File: src/rtl/button_array_unit.sv
`default_nettype none
// button_array_unit: N-channel button front end with synchronizer, tick-sampled
// debounce and press / long-press / auto-repeat / release pulse generation.
module button_array_unit #(
  parameter int N            = 4,
  parameter int sim          = 0,
  parameter int DEB_SAMPLES  = 4,
  parameter int LONG_TICKS   = 100,
  parameter int REPEAT_TICKS = 20
) (
  input  logic         clk,
  input  logic         reset,
  input  logic [N-1:0] ButtonIn,
  input  logic [N-1:0] repeat_en,
  output logic [N-1:0] ButtonOut,
  output logic [N-1:0] release_out,
  output logic [N-1:0] long_out,
  output logic [N-1:0] level_out
);

  localparam int TICK_DIV = (sim != 0) ? 4 : 500000;
  localparam int TICK_W   = $clog2(TICK_DIV);
  localparam int DEB_W    = $clog2(16);
  localparam int HOLD_W   = $clog2(1024);

  localparam logic [TICK_W-1:0] TICK_LAST = TICK_W'(TICK_DIV - 1);
  localparam logic [DEB_W-1:0]  DEB_LAST  = DEB_W'(DEB_SAMPLES - 1);
  localparam logic [HOLD_W-1:0] LONG_LAST = HOLD_W'(LONG_TICKS - 1);
  localparam logic [HOLD_W-1:0] REP_LAST  = HOLD_W'(REPEAT_TICKS - 1);

  typedef enum logic [1:0] {
    IDLE    = 2'd0,
    PRESSED = 2'd1,
    HELD    = 2'd2
  } state_t;

  logic [TICK_W-1:0] tick_cnt;
  logic              tick;

  assign tick = (tick_cnt == TICK_LAST);

  always_ff @(posedge clk or negedge reset) begin
    if (!reset) begin
      tick_cnt <= '0;
    end else if (tick) begin
      tick_cnt <= '0;
    end else begin
      tick_cnt <= tick_cnt + TICK_W'(1);
    end
  end

  for (genvar i = 0; i < N; i++) begin : g_ch
    logic [1:0]        sync_ff;
    logic              level;
    logic              level_nxt;
    logic              rise;
    logic              fall;
    logic [DEB_W-1:0]  deb_cnt;
    logic [DEB_W-1:0]  deb_nxt;
    logic [HOLD_W-1:0] hold_cnt;
    state_t            state;
    logic              press_q;
    logic              release_q;
    logic              long_q;

    always_ff @(posedge clk or negedge reset) begin
      if (!reset) begin
        sync_ff <= '0;
      end else begin
        sync_ff <= {sync_ff[0], ButtonIn[i]};
      end
    end

    always_comb begin
      level_nxt = level;
      deb_nxt   = deb_cnt;
      if (tick) begin
        if (sync_ff[1] != level) begin
          if (deb_cnt == DEB_LAST) begin
            level_nxt = ~level;
            deb_nxt   = '0;
          end else begin
            deb_nxt = deb_cnt + DEB_W'(1);
          end
        end else begin
          deb_nxt = '0;
        end
      end
    end

    // The FSM reacts on the same edge the debounced level flips.
    assign rise = level_nxt & ~level;
    assign fall = level & ~level_nxt;

    always_ff @(posedge clk or negedge reset) begin
      if (!reset) begin
        level   <= 1'b0;
        deb_cnt <= '0;
      end else begin
        level   <= level_nxt;
        deb_cnt <= deb_nxt;
      end
    end

    always_ff @(posedge clk or negedge reset) begin
      if (!reset) begin
        state     <= IDLE;
        hold_cnt  <= '0;
        press_q   <= 1'b0;
        release_q <= 1'b0;
        long_q    <= 1'b0;
      end else begin
        press_q   <= 1'b0;
        release_q <= 1'b0;
        long_q    <= 1'b0;
        // A falling level pre-empts any threshold reached on the same tick.
        if (fall) begin
          state     <= IDLE;
          hold_cnt  <= '0;
          release_q <= 1'b1;
        end else begin
          case (state)
            IDLE: begin
              if (rise) begin
                state    <= PRESSED;
                hold_cnt <= '0;
                press_q  <= 1'b1;
              end
            end
            PRESSED: begin
              if (tick) begin
                if (hold_cnt == LONG_LAST) begin
                  state    <= HELD;
                  hold_cnt <= '0;
                  long_q   <= 1'b1;
                end else begin
                  hold_cnt <= hold_cnt + HOLD_W'(1);
                end
              end
            end
            HELD: begin
              if (!repeat_en[i]) begin
                hold_cnt <= '0;
              end else if (tick) begin
                if (hold_cnt == REP_LAST) begin
                  hold_cnt <= '0;
                  press_q  <= 1'b1;
                end else begin
                  hold_cnt <= hold_cnt + HOLD_W'(1);
                end
              end
            end
            default: begin
              state    <= IDLE;
              hold_cnt <= '0;
            end
          endcase
        end
      end
    end

    assign ButtonOut[i]   = press_q;
    assign release_out[i] = release_q;
    assign long_out[i]    = long_q;
    assign level_out[i]   = level;
  end

endmodule
`default_nettype wire

File: config.mk
export PLATFORM = ihp-sg13g2
export DESIGN_NAME = button_array_unit
export DESIGN_NICKNAME = d
export VERILOG_FILES = /design/src/rtl/button_array_unit.sv
export SDC_FILE = /design/constraint.sdc
export NUM_CORES = 1
export LEC_CHECK = 0
export BUFFER_PORTS_ARGS = -buffer_cell sg13g2_buf_4
export CAP_MARGIN = 40
export CORE_AREA = 17 17 173 176
export DETAILED_ROUTE_END_ITERATION = 10
export DIE_AREA = 0 0 190 193
export PLACE_DENSITY = 0.75
export SYNTH_ARGS = -nofsm -noshare
export SYNTH_HDL_FRONTEND = slang
export SYNTH_SLANG_ARGS = --single-unit
File: constraint.sdc
create_clock -name clk -period 1.2 [get_ports clk]
set_input_delay 0.24 -clock clk [delete_from_list [all_inputs] [get_ports clk]]
set_output_delay 0.24 -clock clk [all_outputs]
set_load 0.05 [all_outputs]
==> flow_summary.toml, run 1 <==
[cts]
h-tree-depth = 4
cts.sinks = 107
cts.path.max_buffers = 2
cts_tree = "done"
path_clk_slew_ns = 0.03
insertion_delay_ns = 0.31
root_buffer = "buf_8"
cts_buffers = 17

[place]
hpwlAfterDp_um = 14640
dpl-instance-area_sq_um = 11950
io_buffer_count = 25
gp_congestion = 0.4790

[power_and_ir_drop]
p_leak_nw = 747.4
power_frac_seq = 0.595
power_frac_clock = 0.391
intPower_mw = 6.942
swShare = 0.1390
vdd_ir_drop_max_mv = 11.12
p_sw_mw = 1.121
pwr-share-comb = 0.015
powerDensity_nw_per_um2 = 578.8

[synth]
synth-seq-cells = 107
synth-seq-area-share = 0.4871
synthTopCellsByArea = "dfrbpq_1 49%, o21ai_1 8.2%, nand2b_1 3.8%"
synth_top_cell_area_share = 0.4871
yosys.area.top_type = "dfrbpq_1"
ys.warnings.count = 1
synthCells = 686
synth_area_sq_um = 10760
synth_area_per_cell_sq_um = 15.69
syn_nets = 696
synthFlopType = "dfrbpq_1"
synth_cell_type_count = 32

[cells_and_area]
nets = 878
drive_above_1_share = 0.1816
layout_commonest_cell = "buf_1"
diodes = 0
final_core_util = 0.5780
synthToLayoutAreaGrowth_pct = 29.46
mostFrequentLayoutCells = "139 x buf_1, 102 x dfrbpq_1, 97 x o21ai_1"
final_area_sq_um = 13930

[outcome]
violations = "max-fanout violations, negative setup slack"
outcome = "finished with violations"

[floorplanning]
die_height_um = 193
fp-row-count = 41
core_area_sq_um = 24100
tap_cells = 0
die-area_sq_um = 36670
start_util = 0.4465
io_pins = 26
die_x_um = 190

[sta]
postLayoutSetupSlackWorst_ns = -0.3089
max_slew_margin = 0.8780
slew_viol_final = 0
skew_ns = 0.01454
worst_pin_slew_ns = 0.3058
rsz0062_at_grt = "true"
fin_crit_sh = 1.257
fin_crit_ns = 1.509
setup_viol = 85
fanout_violations = 1
hold_viol_final = 0
max_freq_mhz = 662.7

[global_route]
grt_antenna_before_repair = 0
grt_overflow = 0
first_global_vias = 5447
grt_max_degree = 17
grt.total_usage = 0.07710
grt_pass1_wl_um = 33560

[setup_path]
cp.required_ns = 1.38
crit_type = "register to register"
crit_fanout = 4
crit_path_end_kind = "register"
crit_arrival_ns = 1.69
critical_path.startpoint_type = "register"

[detailed_routing]
dr_wl_metal3_um = 8167
post_drt_via_cell_ratio = 6.331
antenna_left = 0
drtPass1Iterations = 5
routedWlPerCell_um = 23.42
vias = 5578
wl_um = 20640
wl_metal4_um = 1049
post-route-drc-count = 0
metal2_length_um = 11420
first_iter_violations = 355

[run]
maxCapViolations = 0

[min_path]
hold_class = "input pin to register"
## synth_stat cells (all sizes together) (14+ instances only)
| cell | count |
|---|---|
| nor4 | 14 |
| a21o | 14 |
| a21oi | 17 |
| o21ai | 97 |
| nor2 | 37 |
| nand2b | 45 |
| nor2b | 14 |
| nor3 | 40 |
| buf | 64 |
| dfrbpq | 107 |
| or4 | 14 |
| nand2 | 46 |
| inv | 30 |
| xnor2 | 15 |
| nand3 | 31 |
| and2 | 18 |
| nand3b | 15 |
## cell families (layout without fill, tap and decap cells)
group	count (synthesis)	after routing	synth area share
buf+inv	94	289	0.06256
compound gates	147	147	0.1338
mux	4	4	0.006745
simple gates	314	314	0.2828
flops	107	107	0.4871
xor+xnor	20	20	0.02698
## through the flow
| step | std cells | power [mW] | setup WS [ns] | hold slack [ns] | setup TNS [ns] |
|---|---|---|---|---|---|
| floorplan | 686 | 4.862 | -0.09987 | 0.1836 | -3.524 |
| CTS | 876 | 8.111 | -0.2015 | 0.005682 | -10.13 |
| global route | 881 | 8.251 | -0.4413 | 0.02643 | -27.40 |
| global placement | 814 | 4.947 | -0.2656 | 0.1854 | -11.33 |
| finish | 881 | 8.063 | -0.3089 | 0.03455 | -16.03 |
| detailed placement | 814 | 4.951 | -0.2701 | 0.1848 | -13.22 |
## registers in the layout, indices dropped and copies added (netlist names)
name	count
g_ch.sync_ff	8
g_ch.deb_cnt	16
tick_cnt	19
g_ch.release_q	4
g_ch.long_q	4
g_ch.level	4
g_ch.press_q	4
g_ch.hold_cnt	40
g_ch.state	8
## worst max-delay path, cell delays in order, from the launching register on
cell and delay [ns]:
dfrbpq_2 0.18, nand3_1 0.13, or4_1 0.23, buf_2 0.09, nor3_2 0.15, buf_8 0.13, buf_16 0.08, nand4_1 0.16
nor3_1 0.14, a21o_1 0.10
## path summary, 6_finish.rpt
check	start	end	slack [ns]	depth (start not counted)
worst max-delay path	tick_cnt[15]	g_ch[0].hold_cnt[9]	-0.31	9
worst min-delay path	ButtonIn[3]	g_ch[3].sync_ff[0]	0.03	1
worst max register to register	tick_cnt[15]	g_ch[0].hold_cnt[9]	-0.31	9
worst min register to register	g_ch[0].sync_ff[0]	g_ch[0].sync_ff[1]	0.19	0
max in group asynchronous	reset	tick_cnt[4]	0.61	3
min in group asynchronous	reset	g_ch[3].release_q	0.25	2
## timing repair
| item | 4_1_cts | 5_1_grt |
|---|---|---|
| endpoints found under the hold margin | 2 | 1 |
| resized for setup | 82 | 34 |
| pin swaps | 48 | 22 |
| hold buffers | 2 | 1 |
| setup buffers | 33 | 11 |
| gates cloned | 0 | 0 |
| endpoints found under the setup margin | 87 | 90 |
## layer usage
metal,vias up,global-route usage,share of wire
Metal1,2852,-,-
Metal2,2515,0.2072,0.55
Metal3,211,0.1109,0.40
Metal4,0,0.002596,0.051
Metal5,-,0,0
## power by group through the flow
| stage | clock (mW) | combinational, mW | sequential [mW] |
|---|---|---|---|
| 6_report | 3.15 | 0.117 | 4.80 |
| 5_1_grt | 3.33 | 0.129 | 4.79 |
| 4_1_cts | 3.20 | 0.116 | 4.80 |
| 3_5_place_dp | 0 | 0.111 | 4.84 |
| 3_3_place_gp | 0 | 0.107 | 4.84 |
| 2_1_floorplan | 0 | 0.0195 | 4.84 |
## layout make-up
class	count	area (sq um)
clock buffers	27	821.9
clock inverters	5	27.22
fillers	1215	10170
inverters	30	163.3
multi-input cells	485	4999
flip-flops and latches	107	5251
repair buffers	227	2669
(Power assumes the default switching activity.)
==> run 2, diff against run 1 <==
Settings changed: MAX_ROUTING_LAYER from default to Metal4.
==> run 2 against run 1 <==
Against the previous run: the run still ends with max-fanout violations, negative setup slack unresolved; non-clock buffer count up 8; register-to-register slack about the same; cell count up 0.91%; die area unchanged; sequential share of layout area down 0.34 points; combinational power about the same; worst hold slack about the same; clock power about the same; core utilization up 0.53 points; worst setup slack worse by 0.0037 ns; critical path type unchanged; highest routed layer unchanged.
==> flow_summary.toml, run 2 (synthesis results as in run 1) <==
[setup_path]
crit_path_start = "tick_cnt[17]"
ff2ff_setup_slack_ns = -0.31
cp.required_ns = 1.38
crit_fanout = 6
r2r_cells = 10
crit_family = "buffers and inverters"
rr_startpoint = "tick_cnt[17]"
crit_path_end_kind = "register"
crit_chain = "nand3_1, buf_1, or4_1, buf_2, nor3_2, buf_2, a221oi_1, buf_4, o21ai_1, o21ai_1"
crit_arrival_ns = 1.69
endpoint = "g_ch[2].hold_cnt[7]"
critical_path.startpoint_type = "register"
cp_num_cells = 10
regToRegEndpoint = "g_ch[2].hold_cnt[7]"
crit_path_top_delay_cell = "dfrbpq_1"
crit_type = "register to register"
path_buf_inv = 4
max_stage_delay_ns = 0.19

[sta]
holdWs_ns = 0.03415
postLayoutSetupSlackWorst_ns = -0.3126
fin_crit_sh = 1.260
fanout_violations = 1
max_slew_margin = 0.8804
max_freq_mhz = 661.1
setup_viol = 86
fin_crit_ns = 1.513
hold_viol_final = 0
rsz0062_at_grt = "true"
skew_ns = 0.01400
slew_viol_final = 0
worst_pin_slew_ns = 0.3000

[min_path]
hold_class = "input pin to register"

[floorplanning]
die_height_um = 193
io_pins = 26
start_util = 0.4465
tap_cells = 0
die_x_um = 190
fp-row-count = 41
die-area_sq_um = 36670
core_area_sq_um = 24100

[cells_and_area]
final_area_sq_um = 14060
layoutNonFillerInstCount = 889
reg_top3 = "g_ch.hold_cnt (40), tick_cnt (19), g_ch.deb_cnt (16)"
top_register = "g_ch.hold_cnt"
diodes = 0
largest_reg_flops = 40
drive_above_1_share = 0.1856
nets = 886
layout_commonest_cell = "buf_1"
synthToLayoutAreaGrowth_pct = 30.64
mostFrequentLayoutCells = "145 x buf_1, 102 x dfrbpq_1, 97 x o21ai_1"

[detailed_routing]
antenna_left = 0
first_iter_violations = 353
vias = 5643
routedWlPerCell_um = 23.91
post_drt_via_cell_ratio = 6.348
wl_um = 21250
drtPass1Iterations = 4
post-route-drc-count = 0

[run]
maxCapViolations = 0

[outcome]
outcome = "finished with violations"
violations = "max-fanout violations, negative setup slack"

[cts]
root_buffer = "buf_8"
path_clk_slew_ns = 0.03
cts.sinks = 107
h-tree-depth = 4
cts_tree = "done"
insertion_delay_ns = 0.31
cts.path.max_buffers = 2
cts_buffers = 17

[place]
dp_slack_ns = -0.2701
dpl-instance-area_sq_um = 11950
dp_cells = 814
io_buffer_count = 25
gp_congestion = 0.5904
hpwlAfterDp_um = 14640

[power_and_ir_drop]
p_leak_nw = 744.0
powerDensity_nw_per_um2 = 573.5
vdd_ir_drop_max_mv = 10.61

[global_route]
grt_antenna_before_repair = 0
grt_max_degree = 17
grt_pass1_wl_um = 33670
first_global_vias = 5475
grt_overflow = 0
grt.total_usage = 0.1073
==> run 2: cell types whose count changed in the layout (fill, tap and decap cells not counted), sizes merged <==
cell	change
buf	+8
==> run 2: final cells by class <==
| cell class | instances | area, sq um |
|---|---|---|
| Multi-Input combinational cell | 485 | 5022 |
| Inverter | 30 | 163.3 |
| Sequential cell | 107 | 5251 |
| Timing Repair Buffer | 235 | 2772 |
| Fill cell | 1194 | 10040 |
| Clock buffer | 27 | 821.9 |
| Clock inverter | 5 | 27.22 |
==> run 2: report_power, final <==
group,switching [mW],internal [mW],total (mW)
clock network,1.05,2.10,3.15
registers,0.00445,4.79,4.80
logic,0.0700,0.0475,0.118
==> run 2: layer usage <==
layer	routed length [um]	share of wire	vias up	GRT usage
Metal5	0	0	-	-
Metal1	-	-	2863	-
Metal3	8257	0.39	225	0.1103
Metal2	11760	0.55	2555	0.2084
Metal4	1240	0.058	0	0.002225
==> run 2: worst min path at each step <==
stage | endpoint | startpoint | slack (ns) | depth (start not counted)
2_1_floorplan | g_ch[0].sync_ff[1] | g_ch[0].sync_ff[0] | 0.18 | 0
3_3_place_gp | g_ch[1].sync_ff[1] | g_ch[1].sync_ff[0] | 0.19 | 0
3_5_place_dp | g_ch[0].sync_ff[1] | g_ch[0].sync_ff[0] | 0.18 | 0
4_1_cts | g_ch[1].sync_ff[0] | ButtonIn[1] | 0.006 | 1
5_1_grt | g_ch[3].sync_ff[0] | ButtonIn[3] | 0.03 | 1
6_report | g_ch[3].sync_ff[0] | ButtonIn[3] | 0.03 | 1
==> run 2: what timing repair did <==
action | in CTS | in global routing
hold endpoints to repair | 2 | 1
hold buffers | 2 | 1
setup buffers | 33 | 23
pin swaps | 48 | 29
endpoints found under the setup margin | 87 | 90
resized for setup | 82 | 47
==> run 2: per-stage QoR <==
step	util	power, mW	TNS, ns
3_3_place_gp	0.4959	4.947	-11.33
4_1_cts	0.5681	8.111	-10.13
6_report	0.5833	8.063	-18.26
3_5_place_dp	0.4959	4.951	-13.22
2_1_floorplan	-	4.862	-3.524
5_1_grt	0.5833	8.253	-29.06
==> run 3, diff against run 2 <==
Settings changed: PLACE_DENSITY 0.75 to default.
==> run 3 against run 2 <==
Against the previous run: first-iteration DRC count up 9.3%; cell count grew 0.79%; worst setup slack better by 0.029 ns; non-clock buffer count up 7; largest cell class unchanged; count of clock-buffer cells in the layout is the same; sequential power about the same; clock power barely moved; fmax rose by 1.9%; global-route usage is 0.49 points lower; the flow still finishes with violations (max-fanout violations, negative setup slack); wire length down 6.8%; register-to-register slack gained 0.03 ns.
==> flow_summary.toml, run 3 (synthesis results as in run 1) <==
[cells_and_area]
mostFrequentLayoutCells = "152 x buf_1, 102 x dfrbpq_1, 97 x o21ai_1"
reg_top3 = "g_ch.hold_cnt (40), tick_cnt (19), g_ch.deb_cnt (16)"
final_core_util = 0.5849
top_register = "g_ch.hold_cnt"
diodes = 0
layout_commonest_cell = "buf_1"
synthToLayoutAreaGrowth_pct = 31.01
largest_reg_flops = 40
drive_above_1_share = 0.1775
nets = 893

[sta]
fin_crit_sh = 1.237
slew_viol_final = 0
worst_pin_slew_ns = 0.3297
rsz0062_at_grt = "true"
fin_crit_ns = 1.484
max_freq_mhz = 673.9
skew_ns = 0.006578
setup_viol = 87
fanout_violations = 1
max_slew_margin = 0.8685
postLayoutSetupSlackWorst_ns = -0.2838
hold_viol_final = 0
holdWs_ns = 0.1957

[global_route]
first_global_vias = 5461
grt_overflow = 0
grt_pass1_wl_um = 32090
grt_max_degree = 17
grt_antenna_before_repair = 0
grt.total_usage = 0.1024

[floorplanning]
tap_cells = 0
start_util = 0.4465
die-area_sq_um = 36670
io_pins = 26
die_height_um = 193
fp-row-count = 41
die_x_um = 190
core_area_sq_um = 24100

[detailed_routing]
dr_wl_metal3_um = 8330
metal2_length_um = 10450
wl_metal4_um = 1023
antenna_left = 0
routedWlPerCell_um = 22.10
first_iter_violations = 386
vias = 5556
drtPass1Iterations = 5
wl_um = 19800
post_drt_via_cell_ratio = 6.201
post-route-drc-count = 0

[cts]
cts_buffers = 17
h-tree-depth = 4
insertion_delay_ns = 0.30
root_buffer = "buf_8"
cts_tree = "done"
cts.sinks = 107
cts.path.max_buffers = 2
path_clk_slew_ns = 0.03

[place]
io_buffer_count = 25
dp_slack_ns = -0.2506
gp_congestion = 0.5621
hpwlAfterDp_um = 14320

[setup_path]
crit_type = "register to register"
ff2ff_setup_slack_ns = -0.28
regToRegEndpoint = "g_ch[0].hold_cnt[2]"
r2r_cells = 10
crit_path_end_kind = "register"
crit_path_top_delay_cell = "a221oi_1"
crit_fanout = 7
rr_startpoint = "tick_cnt[17]"
path_buf_inv = 4
crit_arrival_ns = 1.66
critPathMostFrequentCell = "nand3_1"
crit_family = "simple AND/OR/NAND/NOR gates"
crit_chain = "nand3_1, buf_2, buf_1, nor4_2, nand3_1, a221oi_1, buf_4, buf_8, nand2b_1, nand3_1"
critical_path.startpoint_type = "register"
cp.required_ns = 1.38
max_stage_delay_ns = 0.20

[power_and_ir_drop]
power_mw = 8.081
p_leak_nw = 733.8
powerDensity_nw_per_um2 = 573.2
vdd_ir_drop_max_mv = 22.46

[min_path]
hold_end = "g_ch[1].sync_ff[1]"
hold_depth = 0
hold_class = "register to register"
hold_start = "g_ch[1].sync_ff[0]"

[run]
maxCapViolations = 0

[outcome]
violations = "max-fanout violations, negative setup slack"
outcome = "finished with violations"
-- run 3: changes by cell type in the layout (fill, tap and decap cells not counted), sizes merged --
| cell | change |
|---|---|
| dlygate4sd3 | +1 |
| buf | +6 |
-- run 3: per-layer routing --
metal	vias to the layer above	global-route usage	share of wire
Metal2	2498	0.1915	0.53
Metal5	-	-	0
Metal4	0	0.003091	0.052
Metal3	182	0.1101	0.42
Metal1	2876	-	-
-- run 3: area by class of cell --
cell class | count | area, sq um
multi-input cells | 485 | 4990
fillers | 1240 | 10000
repair buffers | 242 | 2840
clock buffers | 27 | 821.9
clock inverters | 5 | 27.22
flip-flops and latches | 107 | 5251
inverters | 30 | 168.7
-- run 3: worst reg2reg max path: stages, from the launching register on --
cell	delay, ns
dfrbpq_1	0.19
nand3_1	0.13
buf_2	0.12
buf_1	0.07
nor4_2	0.11
nand3_1	0.13
a221oi_1	0.20
buf_4	0.18
buf_8	0.09
nand2b_1	0.08
nand3_1	0.07
-- run 3: worst max-delay path by stage --
| stage | cells after the start | slack (ns) | endpoint | startpoint |
|---|---|---|---|---|
| after CTS | 10 | -0.20 | g_ch[0].hold_cnt[9] | tick_cnt[16] |
| final | 10 | -0.28 | g_ch[0].hold_cnt[2] | tick_cnt[17] |
| after detailed placement | 7 | -0.25 | g_ch[1].hold_cnt[8] | tick_cnt[17] |
| after global placement | 9 | -0.22 | g_ch[2].hold_cnt[8] | tick_cnt[3] |
| after global routing | 9 | -0.39 | g_ch[0].hold_cnt[5] | tick_cnt[17] |
| after floorplan | 7 | -0.1 | g_ch[0].hold_cnt[8] | tick_cnt[15] |
-- run 3: power breakdown --
part	total, mW	internal [mW]	switching (mW)
clock	3.16	2.10	1.06
sequential	4.80	4.79	0.00581
combinational	0.120	0.0512	0.0683
total	8.08	6.95	1.13
-- run 3: repair_timing --
action,CTS,global route
pin swaps,64,27
endpoints found under the hold margin,1,3
hold buffers,1,3
endpoints found under the setup margin,77,91
setup buffers,27,16
gates resized for setup,76,30
-- run 3: metrics by stage --
| stage | setup TNS (ns) | instances | cell area, sq um |
|---|---|---|---|
| after floorplan | -3.524 | 686 | 10800 |
| after global placement | -9.895 | 822 | 12070 |
| after CTS | -8.845 | 881 | 13770 |
| after detailed placement | -11.50 | 822 | 12070 |
| after global routing | -23.65 | 896 | 14100 |
| final | -14.69 | 896 | 14100 |
